--- config.mk ---
export PLATFORM = ihp-sg13g2
export DESIGN_NAME = alu_reservation_station
export DESIGN_NICKNAME = d
export VERILOG_FILES = /design/src/rtl/alu_reservation_station.sv
export SDC_FILE = /design/constraint.sdc
export NUM_CORES = 1
export LEC_CHECK = 0
export ABC_AREA = 1
export BUFFER_PORTS_ARGS = -buffer_cell sg13g2_buf_4
export CAP_MARGIN = 15
export CORE_UTILIZATION = 55
export CTS_CLUSTER_SIZE = 6
export DETAILED_ROUTE_END_ITERATION = 7
export PLACE_DENSITY_LB_ADDON = 0.25
export RECOVER_POWER = 100
export SYNTH_ARGS = -nofsm -noshare
export SYNTH_HDL_FRONTEND = slang
export SYNTH_SLANG_ARGS = --single-unit
export TNS_END_PERCENT = 5
--- constraint.sdc ---
create_clock -name clk -period 1.3 [get_ports clk]
set_input_delay 0.26 -clock clk [delete_from_list [all_inputs] [get_ports clk]]
set_output_delay 0.26 -clock clk [all_outputs]
set_load 0.01 [all_outputs]
--- src/rtl/alu_reservation_station.sv ---
// Reservation station feeding the integer ALU.
// It accepts one decoded op per cycle. Sources that are not ready capture their values from the
// common data bus (CDB). It issues one operand-ready op per cycle using a valid/ready handshake.
//
// Ports:
//   clk, reset         rising-edge clock, synchronous active-high reset
//   flush              squash every entry (branch mispredict)
//   dispatch_*         allocation side: op code, byte/word size, two value-or-tag sources, dest tag
//   cdb_*              result broadcast used for operand wakeup
//   issue_*            op presented to the ALU, freed on issue_valid && issue_ready
//   occupancy          number of valid entries
//
// Optional feature: define ALU_RS_OLDEST_FIRST_EN to select the oldest eligible entry through a
// DEPTH x DEPTH age matrix. By default the lowest-index eligible entry issues.
module alu_reservation_station #(
  parameter int unsigned DEPTH  = 4,
  parameter int unsigned TAG_W  = 6,
  parameter int unsigned DATA_W = 32
) (
  input  logic                     clk,
  input  logic                     reset,
  input  logic                     flush,
  input  logic                     dispatch_valid,
  output logic                     dispatch_ready,
  input  logic [3:0]               ALUControl,
  input  logic                     MemSize,
  input  logic                     src1_rdy,
  input  logic                     src2_rdy,
  input  logic [TAG_W-1:0]         src1_tag,
  input  logic [TAG_W-1:0]         src2_tag,
  input  logic [DATA_W-1:0]        src1_val,
  input  logic [DATA_W-1:0]        src2_val,
  input  logic [TAG_W-1:0]         dest_tag,
  input  logic                     cdb_valid,
  input  logic [TAG_W-1:0]         cdb_tag,
  input  logic [DATA_W-1:0]        cdb_data,
  output logic                     issue_valid,
  input  logic                     issue_ready,
  output logic [3:0]               issue_ALUControl,
  output logic                     issue_MemSize,
  output logic [DATA_W-1:0]        issue_op1,
  output logic [DATA_W-1:0]        issue_op2,
  output logic [TAG_W-1:0]         issue_dest_tag,
  output logic [$clog2(DEPTH):0]   occupancy
);

  localparam int unsigned IDX_W = $clog2(DEPTH);

  logic [DEPTH-1:0]  valid_q, s1_rdy_q, s2_rdy_q, msz_q, eligible;
  logic [3:0]        op_q   [DEPTH];
  logic [TAG_W-1:0]  s1_tag_q [DEPTH];
  logic [TAG_W-1:0]  s2_tag_q [DEPTH];
  logic [TAG_W-1:0]  dest_q [DEPTH];
  logic [DATA_W-1:0] s1_val_q [DEPTH];
  logic [DATA_W-1:0] s2_val_q [DEPTH];

  logic [IDX_W-1:0]  free_idx, issue_idx;
  logic              do_alloc, do_issue;

  // Lowest-index free slot. This is only meaningful when the station is not full.
  always_comb begin
    free_idx = '0;
    for (int i = int'(DEPTH) - 1; i >= 0; i--) begin
      if (!valid_q[i]) free_idx = IDX_W'(i);
    end
  end

  always_comb begin
    occupancy = '0;
    for (int i = 0; i < int'(DEPTH); i++) begin
      occupancy = occupancy + (IDX_W + 1)'(valid_q[i]);
    end
  end

  // Eligibility comes from registered readiness only. An entry woken at an edge issues from the
  // following cycle.
  assign eligible = valid_q & s1_rdy_q & s2_rdy_q;

`ifdef ALU_RS_OLDEST_FIRST_EN
  // age_q[j][i] set means entry j was allocated before entry i.
  logic [DEPTH-1:0] age_q [DEPTH];
  logic [DEPTH-1:0] blocked;

  always_comb begin
    blocked = '0;
    for (int i = 0; i < int'(DEPTH); i++) begin
      for (int j = 0; j < int'(DEPTH); j++) begin
        if (eligible[j] && age_q[j][i]) blocked[i] = 1'b1;
      end
    end
  end

  always_comb begin
    issue_idx = '0;
    for (int i = 0; i < int'(DEPTH); i++) begin
      if (eligible[i] && !blocked[i]) issue_idx = IDX_W'(i);
    end
  end

  // The newcomer is younger than everyone. Stale bits of invalid entries are masked by eligibility
  // and rewritten on allocation.
  always_ff @(posedge clk) begin
    if (reset) begin
      for (int i = 0; i < int'(DEPTH); i++) age_q[i] <= '0;
    end else if (do_alloc) begin
      for (int j = 0; j < int'(DEPTH); j++) begin
        age_q[free_idx][j] <= 1'b0;
        if (IDX_W'(j) != free_idx) age_q[j][free_idx] <= 1'b1;
      end
    end
  end
`else
  always_comb begin
    issue_idx = '0;
    for (int i = int'(DEPTH) - 1; i >= 0; i--) begin
      if (eligible[i]) issue_idx = IDX_W'(i);
    end
  end
`endif

  assign dispatch_ready   = ~&valid_q;
  assign issue_valid      = |eligible;
  assign issue_ALUControl = op_q[issue_idx];
  assign issue_MemSize    = msz_q[issue_idx];
  assign issue_op1        = s1_val_q[issue_idx];
  assign issue_op2        = s2_val_q[issue_idx];
  assign issue_dest_tag   = dest_q[issue_idx];

  assign do_alloc = dispatch_valid & dispatch_ready & ~flush & ~reset;
  assign do_issue = issue_valid & issue_ready & ~flush;

  always_ff @(posedge clk) begin
    if (reset || flush) begin
      valid_q <= '0;
    end else begin
      for (int i = 0; i < int'(DEPTH); i++) begin
        if (valid_q[i] && !s1_rdy_q[i] && cdb_valid && s1_tag_q[i] == cdb_tag) begin
          s1_rdy_q[i] <= 1'b1;
          s1_val_q[i] <= cdb_data;
        end
        if (valid_q[i] && !s2_rdy_q[i] && cdb_valid && s2_tag_q[i] == cdb_tag) begin
          s2_rdy_q[i] <= 1'b1;
          s2_val_q[i] <= cdb_data;
        end
      end
      if (do_issue) valid_q[issue_idx] <= 1'b0;
      // The issued entry is valid and the free slot is not, so these writes never collide.
      if (do_alloc) begin
        valid_q[free_idx]  <= 1'b1;
        op_q[free_idx]     <= ALUControl;
        msz_q[free_idx]    <= MemSize;
        dest_q[free_idx]   <= dest_tag;
        s1_tag_q[free_idx] <= src1_tag;
        s2_tag_q[free_idx] <= src2_tag;
        // Bypass: a source produced by this cycle's broadcast is captured on entry.
        s1_rdy_q[free_idx] <= src1_rdy | (cdb_valid && src1_tag == cdb_tag);
        s2_rdy_q[free_idx] <= src2_rdy | (cdb_valid && src2_tag == cdb_tag);
        s1_val_q[free_idx] <= src1_rdy ? src1_val : cdb_data;
        s2_val_q[free_idx] <= src2_rdy ? src2_val : cdb_data;
      end
    end
  end

endmodule

* Word level (Yosys, flattened, before mapping)
Memory sizes are Yosys's and may differ from the RTL's.
Cells that the tools add are included.
** Storage, ports and cells
- Bits in registers :: 16
- Memory bits (writable) :: 344
- Input bits :: 133
- Output and inout port bits :: 80
- Logic and storage cells :: 150
- Memories :: 6
** Cells by class
- Add/subtract/negate cells :: 3
- Order comparisons :: 4
- Equality and inequality tests :: 10
- Mux-type cells :: 67
- Bitwise logic cells :: 15
- Reduce and logical (&&, ||, !) cells :: 41
** Memories
- s1_val_q :: words 4, width 32, rd ports 1, clocked after Yosys merged registers in 0, write ports 5, line 54 : logic [DATA_W-1:0] s1_val_q [DEPTH];
- s2_val_q :: words 4, width 32, rd ports 1, clocked after Yosys merged registers in 0, write ports 5, line 55 : logic [DATA_W-1:0] s2_val_q [DEPTH];
- dest_q :: words 4, width 6, rd ports 1, clocked after Yosys merged registers in 0, write ports 1, line 53 : logic [TAG_W-1:0] dest_q [DEPTH];
- s1_tag_q :: words 4, width 6, rd ports 4, clocked after Yosys merged registers in 0, write ports 1, line 51 : logic [TAG_W-1:0] s1_tag_q [DEPTH];
- s2_tag_q :: words 4, width 6, rd ports 4, clocked after Yosys merged registers in 0, write ports 1, line 52 : logic [TAG_W-1:0] s2_tag_q [DEPTH];
- op_q :: words 4, width 4, rd ports 1, clocked after Yosys merged registers in 0, write ports 1, line 50 : logic [3:0] op_q [DEPTH];
** Operators by type and width (count)
- two-way mux 32 bit :: 2
- == test 6 bit :: 10
- two-way mux 1 bit :: 46
- logical AND 1 bit :: 28
- two-way mux 4 bit :: 5
- two-way mux 2 bit :: 8
- AND 4 bit :: 3
- bitwise mux 4 bit :: 3
- zero test 1 bit :: 9
- less-than comparator 2 x 3 -> 1 bit, second input constant :: 2
- AND 1 bit :: 5
- demux 1 bit (select 2 bit) :: 2
- >= comparator 2 x 1 -> 1 bit, second input constant :: 2
- NOT 4 bit :: 1
- bitwise OR 4 bit :: 1
- AND reduction 4 bit :: 1
- OR reduction 4 bit :: 1
- adder 2 x 1 -> 3 bit :: 1
- adder 3 x 1 -> 3 bit :: 1
- NOT 1 bit :: 3
- adder 1 x 1 -> 2 bit :: 1
- binary-select mux 1 bit (select 2 bit) :: 1
- bitwise OR 1 bit :: 2
- AND reduction 2 bit :: 1
- logical OR 1 bit :: 1

* Depth between registers and ports, before layout
Gate-level depths: netlist of the first run.
- Depth after elaboration :: 16
- Depth in mapped cells :: 14
- Gate-level depth less buffers :: 10

* Worst setup path after synthesis of the first run
No wires, ideal clock.
- Path kind :: register to output
- Start :: register valid_q[0]
- End :: output port issue_op1[12]
- Arrival time :: 966 ps
- Data required time :: 1040 ps
- Path slack :: 74 ps
- Cell stages (with the launch flop) :: 11
- Buffers on the path :: 4
- Cell sequence :: dfrbpq_1 > buf_8 > nand3_1 > buf_8 > nand2_1 > inv_1 > nand2_2 > buf_16 > buf_8 > nand3_1 > nand3_1
** On the way
- Word-level cells in the longest chain between the ends :: 4
** Ends and longest elaborated chain
- from (decl) :: line 49 : logic [DEPTH-1:0] valid_q, s1_rdy_q, s2_rdy_q, msz_q, eligible;
- from (signal assigned) :: line 134 : valid_q <= '0;
- from (signal, indexed assignment) :: line 146 : if (do_issue) valid_q[issue_idx] <= 1'b0;
- from (signal, indexed assignment) :: line 149 : valid_q[free_idx] <= 1'b1;
- AND 4 bit (2 in a row) :: line 77 : assign eligible = valid_q & s1_rdy_q & s2_rdy_q;
- two-way mux 2 bit :: line 116 : if (eligible[i]) issue_idx = IDX_W'(i);
- memory (4 x 32 bit)
- to (decl) :: line 41 : output logic [DATA_W-1:0] issue_op1,
No other way between the ends.

* Final worst setup path of the first run
- Start :: register valid_q[1]
- End :: output port issue_op1[21]
** On the way
- Word-level cells in the longest chain between the ends :: 5
** Ends and longest elaborated chain (line)
- AND 4 bit (2 in a row) :: 77
- two-way mux 2 bit (2 in a row) :: 116
- memory (4 x 32 bit)
No other way between the ends.

==> summary.md, run 1 <==
| Metric | Value |
|---|---|
| Reg-to-reg slack, setup | -0.21 ns |
| Power density relative to cell area | 629 nW/um2 |
| Area growth from synthesis to layout | 32.4% |
| Fillcell total | between 3000 and 4000 |
| Startpoint of the lowest-slack hold path | src1_tag[0] |
| Number of cells traversed by the worst hold path | 3 |
| Worst-case vdd ir drop | 0.0453 V |
| DRC violations left | 0 |
| Total die area | ~93000 um2 |
| Pins over their fanout limit | 1 |
| GR Util All Layers | between 10% and 20% |
| Worst slew margin relative to its limit | about nine tenths |
| Library cell used as clock root buffer | buf_8 |
| Slew at the pin closest to its max-slew limit | 0.300 ns |
| Unrepaired setup endpoints after global routing | true |
| I/O pin total | around 210 |
| Post-detailed-placement half-perimeter wirelength | 81400 um |
| Final worst-path setup slack | -0.548 ns |
| I/O Buffers | 212 |
| Post-synthesis cell count | 2874 |
| Count of nets left with antenna violations after detail routing | 0 |
| Reg clk slew, reported paths | approximately 0.02 ns |
| Failing checks | max-fanout violations, negative setup slack |
| Average footprint of a synthesized cell | about 14 um2 |
| CTS H-tree lvls | 4 |
| Arrival time at the worst endpoint | between 1.5 and 2 ns |
| Library cells used by synthesis | 26 |
| Startpoint of the worst-slack reg-to-reg timing path | valid_q[0]$_SDFF_PP0_ |
| Maximum number of pins on one net before global-route repair | 17 |
| Worst Reg2Reg Path Length in Cells | 10 |
| Routed length on Metal3 | 42100 um |
| Syn. warnings | 1 |
| Min-delay worst type | input pin to register |
| Fin. Hold Viols | 0 |
| Setup skew after layout | ~0.0088 ns |
| Antenna diode count | 0 |
| Hold_ws | about 0.056 ns |
| Reg2reg end | s1_val_q[0][27]$_DFFE_PP_ |
| Routed via count | 22691 |
| Startpoint-to-endpoint class of the critical path | register to primary output |
| Wire length on Metal4 | about 9300 um |
| # rows | around 70 |
| Wirelength per Cell | 27.8 um |
| Net total in the final layout | approximately 4000 |
| Worst Path Max Fanout | 8 |
| Width of the die | between 300 and 400 um |
| Clock sink total | 360 |
| Placed cell areas | between 40000 and 50000 um2 |
| Data required time at the worst endpoint | 1.04 ns |
| Detailed-routing wirelength on Metal2 | around 54000 um |
| Worst Hold Endpoint | s1_tag_q[3][0]$_DFFE_PP_ |
| Final period util | 142% |
| Number of synthesized register bits | between 300 and 400 |
| Overall die height | about 300 um |
| Area of the placeable core | 72300 um2 |
| Starting Density | 55.5% |
| GRT Residual Overflow | 0 |
| CTS buffer count | between 70 and 80 |
| Cell leakage power | 1680 nW |
| Timing-limited maximum frequency | between 0.5 and 0.6 GHz |
| Via count of the first global-routing pass | approximately 22000 |
| Prevailing post-synth register cell | dfrbpq_1 |
| Setup crit start kind | register |
| Count of TritonRoute iterations in the first routing pass | 5 |
| Final core utilization | 73.4% |
| Final critical path time including I/O delays and setup | approximately 1.8 ns |
| Status | finished with violations |
| Later-pin clock latency in the skew report | ~0.4 ns |
| Maximum Capacitance Violations | 0 |
| Final estimated routing congestion in global placement | ~0.56 |
| WL final | approximately 110000 um |
| Global-route wire length before repair | approximately 160000 um |
| Netlist Area Pre-Place | 40100 um2 |
| Final standard cell area without fillers | about 53000 um2 |
| Sequential-to-total area share from yosys stat | a little over two fifths |
| Final count of pins violating max slew | 0 |
| Number of tap cells added at floorplan | 0 |
| Via density per instance | 5.99 |
| Setup violations, final | around 350 |
| Violation count after the first detailed-route iteration | 1944 |
| CTS tree | built |
| Number of antenna violations at the first check in global routing | 0 |
| Critical Path End Type | primary output |
| Fraction of final layout cells sized beyond drive strength 1 | 18.9% |
| Worst-case clock buffer depth | 3 |
-- per-stage QoR --
step / power (W) / TNS (ns) / instances / worst slack, ns
floorplan: 0.0188 / 0 / 3233 / 0.0736
global placement: 0.0203 / -49.72 / 3671 / -0.220
detailed placement: 0.0204 / -100.17 / 3677 / -0.652
CTS: 0.0333 / -43.06 / 3775 / -0.559
global route: 0.0342 / -95.57 / 3785 / -0.659
finish: 0.0334 / -60.25 / 3785 / -0.548
-- report_power, final --
group / internal (W) / switching, W
clock: 0.00898 / 0.00394
combinational: 0.00157 / 0.00188
sequential: 0.0166 / 0.000482
-- critical path, cell delays in order, from the launching register on --
cell and delay (ns):
dfrbpq_2 0.19, nand3_1 0.11, buf_1 0.10, nand2_2 0.06
inv_2 0.05, nand2_2 0.07, buf_8 0.13, buf_8 0.09
nand3_1 0.16, nand3_1 0.11, buf_4 0.12
-- synth_stat cells, types with 2 or more instances --
master,instances,area (um2)
inv_2,2,14.5
nor3_1,9,81.6
a22oi_1,75,814
buf_2,56,508
o21ai_1,354,3210
nand3_1,423,3840
nor3_2,2,32.7
buf_1,33,240
nor2b_1,5,45.4
nand2b_1,11,99.8
buf_16,11,499
inv_1,148,806
dfrbpq_1,360,17600
buf_8,75,1770
nor2_1,64,464
buf_4,89,1290
xnor2_1,29,421
nand2_1,1088,7900
a21oi_1,18,163
nor2_2,2,21.8
inv_4,4,43.5
nand2_2,9,98.0
xor2_1,4,58.1
-- flip-flops by register name, summed over array words and instances (netlist names) --
register,flops
dest_q,24
msz_q,4
op_q,16
s1_rdy_q,4
s1_tag_q,24
s1_val_q,128
s2_rdy_q,4
s2_tag_q,24
s2_val_q,128
valid_q,4
-- worst max path at each step --
| stage | end | startpoint | slack, ns |
|---|---|---|---|
| final | issue_op1[21] | valid_q[1]$_SDFF_PP0_ | -0.55 |
| after detailed placement | s2_rdy_q[0]$_DFFE_PN_ | reset | -0.65 |
| after floorplan | issue_op1[12] | valid_q[0]$_SDFF_PP0_ | 0.07 |
| after global routing | issue_op2[31] | valid_q[0]$_SDFF_PP0_ | -0.66 |
| after CTS | issue_op1[23] | valid_q[2]$_SDFF_PP0_ | -0.56 |
| after global placement | s1_val_q[3][7]$_DFFE_PP_ | cdb_valid | -0.22 |
-- logic make-up (layout without fill, tap and decap cells) --
logic type	count (synthesis)	after routing	synth area share (%)
compound gates	447	447	10.4
xor+xnor	33	33	1.19
buf+inv	419	971	12.9
flops	360	360	44.0
other cells	1	360	0.0181
simple gates	1614	1614	31.4
-- area by class of cell --
class	count	area, um2	share of cell area (%)
flip-flops and latches	360	17600	33.2
clock buffers	81	3650	6.88
inverters	155	889	1.67
multi-input cells	2094	17500	32.9
repair buffers	735	10800	20.4
tie cells	360	2610	4.92
-- per-layer routing --
metal   up-vias  global-route usage (%)  part of all wire [%]
Metal5        -                       0                 0.097
Metal4       15                    1.50                   8.8
Metal3     1241                    20.7                    40
Metal2    10338                    37.0                    51
Metal1    11097                       -                     -
-- cell usage in the layout (no fill, tap or decap), drive strengths merged, types with 29 or more instances in the layout --
cell	netlist	routed
xnor2	29	29
inv	155	155
tiehi	1	360
nor2	66	66
nand3	423	423
buf	264	814
o21ai	354	354
nand2	1097	1097
a22oi	75	75
dfrbpq	360	360
-- repair_timing --
action,in CTS,in global routing
setup buffers,17,9
endpoints found under the setup margin,336,379
endpoints found under the hold margin,0,1
pin swaps,43,58
hold buffers,0,1
gates resized for setup,87,97
Power figures use the tool's default switching activity.
==> inputs of run 2 (changes only) <==
--- a/config.mk
+++ b/config.mk
@@ -12,5 +12,5 @@
 export CTS_CLUSTER_SIZE = 6
 export DETAILED_ROUTE_END_ITERATION = 7
-export PLACE_DENSITY_LB_ADDON = 0.25
+export PLACE_DENSITY = 0.76
 export RECOVER_POWER = 100
 export SYNTH_ARGS = -nofsm -noshare
==> constraint.sdc (replaced) <==
create_clock -name clk -period 1.3 [get_ports clk]
set_input_delay 0.39 -clock clk [delete_from_list [all_inputs] [get_ports clk]]
set_output_delay 0.39 -clock clk [all_outputs]
set_load 0.01 [all_outputs]
==> summary.md, run 2 (synthesized netlist as in run 1, its figures left out) <==
| Metric | Value |
|---|---|
| Net total in the final layout | 3948 (+0.82%) |
| Area of the placeable core | 72300 um2 (unchanged) |
| Wire length on Metal4 | 8920 um (-4.2%) |
| Status | finished with violations |
| I/O Buffers | 212 (unchanged) |
| Maximum Capacitance Violations | 0 (unchanged) |
| Min-delay worst type | input pin to register |
| Post-detailed-placement half-perimeter wirelength | 82300 um (+1.1%) |
| # rows | 71 (unchanged) |
| Timing-limited maximum frequency | 0.511 GHz (-5.6%) |
| Library cell used as clock root buffer | buf_8 |
| Startpoint of the worst-slack reg-to-reg timing path | valid_q[1]$_SDFF_PP0_ |
| WL final | 104000 um (-0.87%) |
| Total die area | 93000 um2 (unchanged) |
| Setup crit start kind | register |
| Worst Path Max Fanout | 8 (unchanged) |
| Number of cells traversed by the worst hold path | 3 (unchanged) |
| Starting Density | 55.5% (unchanged) |
| GRT Residual Overflow | 0 (unchanged) |
| Width of the die | 305 um (unchanged) |
| Reg2reg end | s1_val_q[3][23]$_DFFE_PP_ |
| Overall die height | 305 um (unchanged) |
| I/O pin total | 213 (unchanged) |
| Fraction of final layout cells sized beyond drive strength 1 | 18.3% (-0.63 points) |
| Most frequent cells in the layout | nand2_1 (1047), nand3_1 (423), tiehi (360) |
| GR Util All Layers | 14.2% (-0.13 points) |
| CTS H-tree lvls | 4 (unchanged) |
| Detailed-routing wirelength on Metal2 | 52500 um (-2.2%) |
| Reg clk slew, reported paths | 0.02 ns (about the same) |
| Clock sink total | 360 (unchanged) |
| Slew at the pin closest to its max-slew limit | 0.326 ns (+0.0259 ns) |
| Worst-case clock buffer depth | 3 (unchanged) |
| Hold_ws | 0.191 ns (+0.135 ns) |
| Max incr delay on CP | 0.18 ns (about the same) |
| Reg-to-reg slack, setup | -0.12 ns (+0.09 ns) |
| Count of hold buffers inserted by post-cts repair | 0 (unchanged) |
| Final critical path time including I/O delays and setup | 1.96 ns (+0.109 ns) |
| Share of power burned in combinational logic | 10.4% (about the same) |
| Overall power after layout | 0.0334 W (about the same) |
| Wirelength per Cell | 27.3 um (-1.7%) |
| Count of TritonRoute iterations in the first routing pass | 5 (unchanged) |
| DRC violations left | 0 (unchanged) |
| Critical Path End Type | primary output |
| Final worst-path setup slack | -0.657 ns (-0.109 ns) |
| Crit-path cells | nand2_1, nor2b_2, nand2b_2, nand2_2, buf_8, buf_16, buf_8, nand3_1, nand3_1, buf_4 |
| Routed via count | 22768 (+0.34%) |
| Number of antenna violations at the first check in global routing | 0 (unchanged) |
| Worst Reg2Reg Path Length in Cells | 12 (+2) |
| Reported net switching power | 0.00631 W (about the same) |
| Worst slew margin relative to its limit | 87.0% (-1.0 points) |
| Accumulated negative setup slack | -78.45 ns (-18.20 ns) |
| Switching share of total power | 18.9% (about the same) |
| Largest registers | s1_val_q x128, s2_val_q x128 |
| CTS buffer count | 77 (unchanged) |
| Setup violations, final | 416 (+19%) |
| Worst-case vdd ir drop | 0.0253 V (-44%) |
| Final estimated routing congestion in global placement | 0.563 (+0.11%) |
| Routed length on Metal3 | 42700 um (+1.4%) |
| Worst Hold Endpoint | s1_tag_q[3][0]$_DFFE_PP_ |
| Max stage delay cell, worst path | dfrbpq_1 |
| Power density relative to cell area | 628 nW/um2 (-0.21%) |
| Antenna diode count | 0 (unchanged) |
| Startpoint-to-endpoint class of the critical path | register to primary output |
| Violation count after the first detailed-route iteration | 1889 (-2.8%) |
| Setup skew after layout | 0.00698 ns (-0.00180 ns) |
| Later-pin clock latency in the skew report | 0.40 ns (about the same) |
| Failing checks | max-fanout violations, negative setup slack |
| Dominant delay contributor by cell family on the critical path | simple AND/OR/NAND/NOR gates |
| Sequential share of power | 51.0% (about the same) |
| Final count of pins violating max slew | 0 (unchanged) |
| Global-route wire length before repair | 156000 um (-0.67%) |
| Cell internal power dissipation | 0.0271 W (about the same) |
| Data required time at the worst endpoint | 0.91 ns (-0.13 ns) |
| Area growth from synthesis to layout | 32.8% |
| CTS tree | built |
| Startpoint of the lowest-slack hold path | src1_tag[0] |
| Fin. Hold Viols | 0 (unchanged) |
| Pins over their fanout limit | 1 (unchanged) |
| Arrival time at the worst endpoint | 1.57 ns (-0.02 ns) |
| Fillcell total | 3207 (+1.6%) |
| Final period util | 151% (+8.4 points) |
| Via count of the first global-routing pass | 21938 (+0.58%) |
| Maximum number of pins on one net before global-route repair | 17 (unchanged) |
| Count of buffering cells on the critical path with inverters included | 4 (-1) |
| Unrepaired setup endpoints after global routing | true |
| Cell leakage power | 1660 nW (-1.4%) |
| Via density per instance | 5.96 (-0.50%) |
| Clock share of power | 38.6% (about the same) |
| Count of nets left with antenna violations after detail routing | 0 (unchanged) |
| Most frequent standard cell in the layout excluding fill and tap cells | nand2_1 |
| Number of tap cells added at floorplan | 0 (unchanged) |
## run 2: cell type report
| class | count | area, um2 | area share [%] |
|---|---|---|---|
| Multi-Input combinational cell | 2094 | 17500 | 32.8 |
| Timing Repair Buffer | 767 | 11000 | 20.6 |
| Clock buffer | 81 | 3650 | 6.86 |
| Sequential cell | 360 | 17600 | 33.1 |
| Tie cell | 360 | 2610 | 4.91 |
| Inverter | 155 | 898 | 1.69 |
## run 2: worst min-delay path: stages
cell and delay, ns:
buf_4 0.07, nand2_1 0.04, o21ai_1 0.05
## run 2: repair_timing
action,4_1_cts,5_1_grt
setup buffers,15,2
endpoints found under the setup margin,412,419
resized for setup,87,138
pin swaps,28,46
## run 2: metal layers
metal	part of all wire, %	global-route usage [%]	vias up
Metal5	0.14	0.00368	-
Metal4	8.5	1.02	18
Metal2	50	36.4	10438
Metal1	-	-	11141
Metal3	41	21.0	1171
## run 2: stage by stage
stage	cells	setup slack (ns)	cell area [um2]	utilization [%]
detailed placement	3721	-0.455	47900	66.3
finish	3817	-0.657	53200	73.7
global placement	3720	-0.411	47900	66.3
floorplan	3233	-0.0357	42700	-
CTS	3815	-0.662	52400	72.5
global route	3817	-0.784	53200	73.7
## run 2: power by group through the flow
| stage | logic [W] | clock network, W | registers, W |
|---|---|---|---|
| 6_report | 0.00349 | 0.0129 | 0.0170 |
| 3_3_place_gp | 0.00330 | 0 | 0.0171 |
| 4_1_cts | 0.00343 | 0.0129 | 0.0170 |
| 3_5_place_dp | 0.00339 | 0 | 0.0171 |
| 2_1_floorplan | 0.00186 | 0 | 0.0169 |
| 5_1_grt | 0.00386 | 0.0133 | 0.0171 |
## run 2: worst max path at each step
stage / from / end / slack (ns) / depth (start not counted)
after detailed placement: reset / s1_val_q[0][22]$_DFFE_PP_ / -0.45 / 12
after global routing: s2_rdy_q[0]$_DFFE_PN_ / issue_op1[10] / -0.78 / 10
after floorplan: valid_q[0]$_SDFF_PP0_ / issue_op2[21] / -0.04 / 10
after CTS: valid_q[1]$_SDFF_PP0_ / issue_op2[3] / -0.66 / 10
final: s2_rdy_q[3]$_DFFE_PN_ / issue_op2[24] / -0.66 / 10
after global placement: reset / s1_val_q[0][14]$_DFFE_PP_ / -0.41 / 11
==> inputs of run 3 (changes only) <==
Settings changed: ABC_AREA 1 to default, PLACE_DENSITY 0.76 to 0.77.
==> summary.md, run 3 <==
| Metric | Value |
|---|---|
| Metal4 global-route usage | 0.766% (-0.25 points) |
| Count of hold buffers inserted by post-cts repair | 0 (unchanged) |
| Reported net switching power | 0.00602 W (-4.5%) |
| Wire length on Metal4 | 6390 um (-28%) |
| Worst Path Max Fanout | 8 (unchanged) |
| Setup violations, final | 397 (-4.6%) |
| DRC violations left | 0 (unchanged) |
| Failing checks | max-fanout violations, negative setup slack |
| Accumulated negative setup slack | -87.72 ns (-9.27 ns) |
| Final critical path time including I/O delays and setup | 2.00 ns (+0.0389 ns) |
| Dominant cell type by count on the critical path | buf_2 |
| Arrival time at the worst endpoint | 1.61 ns (+0.04 ns) |
| Pins over their fanout limit | 1 (unchanged) |
| Ranking of synthesized cells by area | dfrbpq_1 (48%), mux2_1 (14%), o21ai_1 (6.0%), nand2_1 (4.6%), a22oi_1 (4.5%) |
| Most frequent standard cell in the layout excluding fill and tap cells | tiehi |
| Net total in the final layout | 2938 (-26%) |
| Non-filler cells in the finished layout | 2807 (-26%) |
| Max stage delay cell, worst path | o21ai_1 |
| Count of nets left with antenna violations after detail routing | 0 (unchanged) |
| Routed via count | 17938 (-21%) |
| Netlist Area Pre-Place | 36700 um2 (-8.4%) |
| Prevailing post-synth register cell | dfrbpq_1 |
| Syn. warnings | 1 (unchanged) |
| Most frequent cells in the layout | tiehi (360), dfrbpq_1 (354), mux2_1 (284) |
| Total die area | 86100 um2 (-7.5%) |
| Hold_ws | 0.158 ns (-0.0329 ns) |
| Number of tap cells added at floorplan | 0 (unchanged) |
| Setup skew after layout | 0.0160 ns (+0.00901 ns) |
| Later-pin clock latency in the skew report | 0.40 ns (about the same) |
| CTS tree | built |
| Setup crit start kind | register |
| Via count of the first global-routing pass | 17908 (-18%) |
| GR Util All Layers | 13.7% (-0.53 points) |
| Detailed-routing wirelength on Metal2 | 47200 um (-10%) |
| Dominant delay contributor by cell family on the critical path | buffers and inverters |
| Library cells used by synthesis | 36 (+38%) |
| Min-delay worst type | input pin to register |
| Number of antenna violations at the first check in global routing | 0 (unchanged) |
| Library cell used as clock root buffer | buf_8 |
| Worst slew margin relative to its limit | 88.5% (+1.4 points) |
| Fraction of final layout cells sized beyond drive strength 1 | 21.1% (+2.8 points) |
| Average footprint of a synthesized cell | 18.4 um2 (+32%) |
| Maximum number of pins on one net before global-route repair | 17 (unchanged) |
| WL final | 92300 um (-12%) |
| I/O pin total | 213 (unchanged) |
| Clock share of power | 38.5% (about the same) |
| Critical Path End Type | primary output |
| Final period util | 154% (+3.0 points) |
| Unrepaired setup endpoints after global routing | true |
| Sequential share of power | 51.1% (about the same) |
| Reg clk slew, reported paths | 0.02 ns (about the same) |
| Most heavily used metal layer in global routing | Metal2 |
| Starting Density | 56.2% (+0.76 points) |
| CTS buffer count | 77 (unchanged) |
| Power density relative to cell area | 675 nW/um2 (+7.5%) |
| Final worst-path setup slack | -0.696 ns (-0.0389 ns) |
| Via density per instance | 6.39 (+7.1%) |
| Post-detailed-placement half-perimeter wirelength | 69600 um (-15%) |
| Violation count after the first detailed-route iteration | 1427 (-24%) |
| Crit-path cells | nand3_1, buf_2, nor2_2, buf_8, buf_2, a22oi_1, o21ai_1, buf_4 |
| I/O Buffers | 212 (unchanged) |
| Largest registers | s1_val_q x128, s2_val_q x128 |
| Data required time at the worst endpoint | 0.91 ns (about the same) |
| Largest area contributor in the netlist | dfrbpq_1 |
| Cell internal power dissipation | 0.0275 W (+1.3%) |
| Post-synthesis cell count | 1992 (-31%) |
| Width of the die | 293 um (-3.8%) |
| Max incr delay on CP | 0.22 ns (+0.04 ns) |
| Sequential-to-total area share from yosys stat | 48.0% (+4.1 points) |
| Worst Setup Slack post-DPL | -0.642 ns (-0.187 ns) |
| Cell with the most instances after synthesis | dfrbpq_1 |
| Count of buffering cells on the critical path with inverters included | 4 (unchanged) |
| Area of the placeable core | 65300 um2 (-9.7%) |
| Routed length on Metal3 | 38600 um (-9.6%) |
| Maximum Capacitance Violations | 0 (unchanged) |
| Final estimated routing congestion in global placement | 0.504 (-10%) |
| Wirelength per Cell | 32.9 um (+20%) |
| Startpoint-to-endpoint class of the critical path | register to primary output |
| Top cell type's share of synthesized area | 48.0% (+4.1 points) |
| GRT Residual Overflow | 0 (unchanged) |
| Metal3 GRT Util | 20.9% (-0.059 points) |
| Number of cells after detailed placement | 2713 (-27%) |
| Clock sink total | 360 (unchanged) |
| Antenna diode count | 0 (unchanged) |
| Worst-case clock buffer depth | 3 (unchanged) |
| Switching share of total power | 18.0% (-0.89 points) |
| Status | finished with violations |
| Slew at the pin closest to its max-slew limit | 0.290 ns (-0.0362 ns) |
| Final core utilization | 76.0% (+2.4 points) |
| Timing-limited maximum frequency | 0.501 GHz (-1.9%) |
| Final count of pins violating max slew | 0 (unchanged) |
| Number of synthesized register bits | 360 (unchanged) |
| Area growth from synthesis to layout | 35.2% |
| Worst-case vdd ir drop | 0.00920 V (-64%) |
| Share of power burned in combinational logic | 10.4% (about the same) |
| Fin. Hold Viols | 0 (unchanged) |
| GR Metal2 Demand/Resource | 34.3% (-2.1 points) |
| Cell types with the highest counts after synthesis | dfrbpq_1 (360), mux2_1 (284), o21ai_1 (242) |
| Overall die height | 293 um (-3.8%) |
| Global-route wire length before repair | 136000 um (-12%) |
| CTS H-tree lvls | 4 (unchanged) |
| Cell leakage power | 1480 nW (-11%) |
| Count of TritonRoute iterations in the first routing pass | 5 (unchanged) |
| # rows | 67 (-5.6%) |
-- run 3: changes by cell type in the layout (fill, tap and decap cells not counted), moves of 78 or more --
| cell | change |
|---|---|
| o21ai_1 | -112 |
| buf_1 | -89 |
| a21o_1 | +99 |
| mux2_1 | +284 |
| nand2_1 | -818 |
| nand3_1 | -410 |
| a22oi_1 | +78 |
| inv_1 | -104 |
-- run 3: logic make-up (layout without fill, tap and decap cells) --
kind of cell           Yosys count  in the layout  synth area share, %
AO/OA/AOI/OAI                  568            568                 16.8
XOR/XNOR                        63             63                 2.49
buffers and inverters          279            735                 9.03
flip-flops                     360            360                 48.0
multiplexers                   284            284                 14.0
other                            1            360               0.0198
AND/OR/NAND/NOR                437            437                 9.62
-- run 3: final cells by class --
| type | instances | area, um2 |
|---|---|---|
| Fill cell | 2523 | 15700 |
| Sequential cell | 360 | 17600 |
| Tie cell | 360 | 2610 |
| Multi-Input combinational cell | 1352 | 15900 |
| Inverter | 43 | 241 |
| Clock buffer | 81 | 3650 |
| Timing Repair Buffer | 611 | 9620 |
-- run 3: worst paths after layout --
kind / cells past startpoint / end / start / slack (ns)
setup / recovery: 8 / issue_op2[30] / valid_q[3]$_SDFF_PP0_ / -0.70
hold / removal: 2 / valid_q[0]$_SDFF_PP0_ / issue_ready / 0.16
setup reg to reg: 10 / s1_val_q[3][9]$_DFFE_PP_ / valid_q[3]$_SDFF_PP0_ / -0.48
hold reg to reg: 1 / s1_val_q[1][22]$_DFFE_PP_ / s1_val_q[1][22]$_DFFE_PP_ / 0.32
-- run 3: power groups by stage --
stage / Clock, W / Sequential [W] / Combinational [W]
final: 0.0129 / 0.0171 / 0.00350
after global routing: 0.0133 / 0.0172 / 0.00379
after CTS: 0.0129 / 0.0171 / 0.00343
after detailed placement: 0 / 0.0172 / 0.00336
after global placement: 0 / 0.0172 / 0.00327
after floorplan: 0 / 0.0170 / 0.00186
-- run 3: stage by stage --
stage / power [W] / instance area, um2
3_5_place_dp: 0.0206 / 44700
4_1_cts: 0.0334 / 49000
5_1_grt: 0.0343 / 49600
6_report: 0.0335 / 49600
3_3_place_gp: 0.0204 / 44700
2_1_floorplan: 0.0189 / 39300
-- run 3: timing repair --
item | in CTS | in global routing
setup endpoints to repair | 370 | 371
setup buffers | 10 | 3
pin swaps | 60 | 53
gates resized for setup | 81 | 66
-- run 3: per-layer routing --
metal	vias to the layer above	part of all wire, %
Metal1	8645	-
Metal2	8403	51
Metal3	880	42
Metal4	10	6.9
Metal5	-	0.033
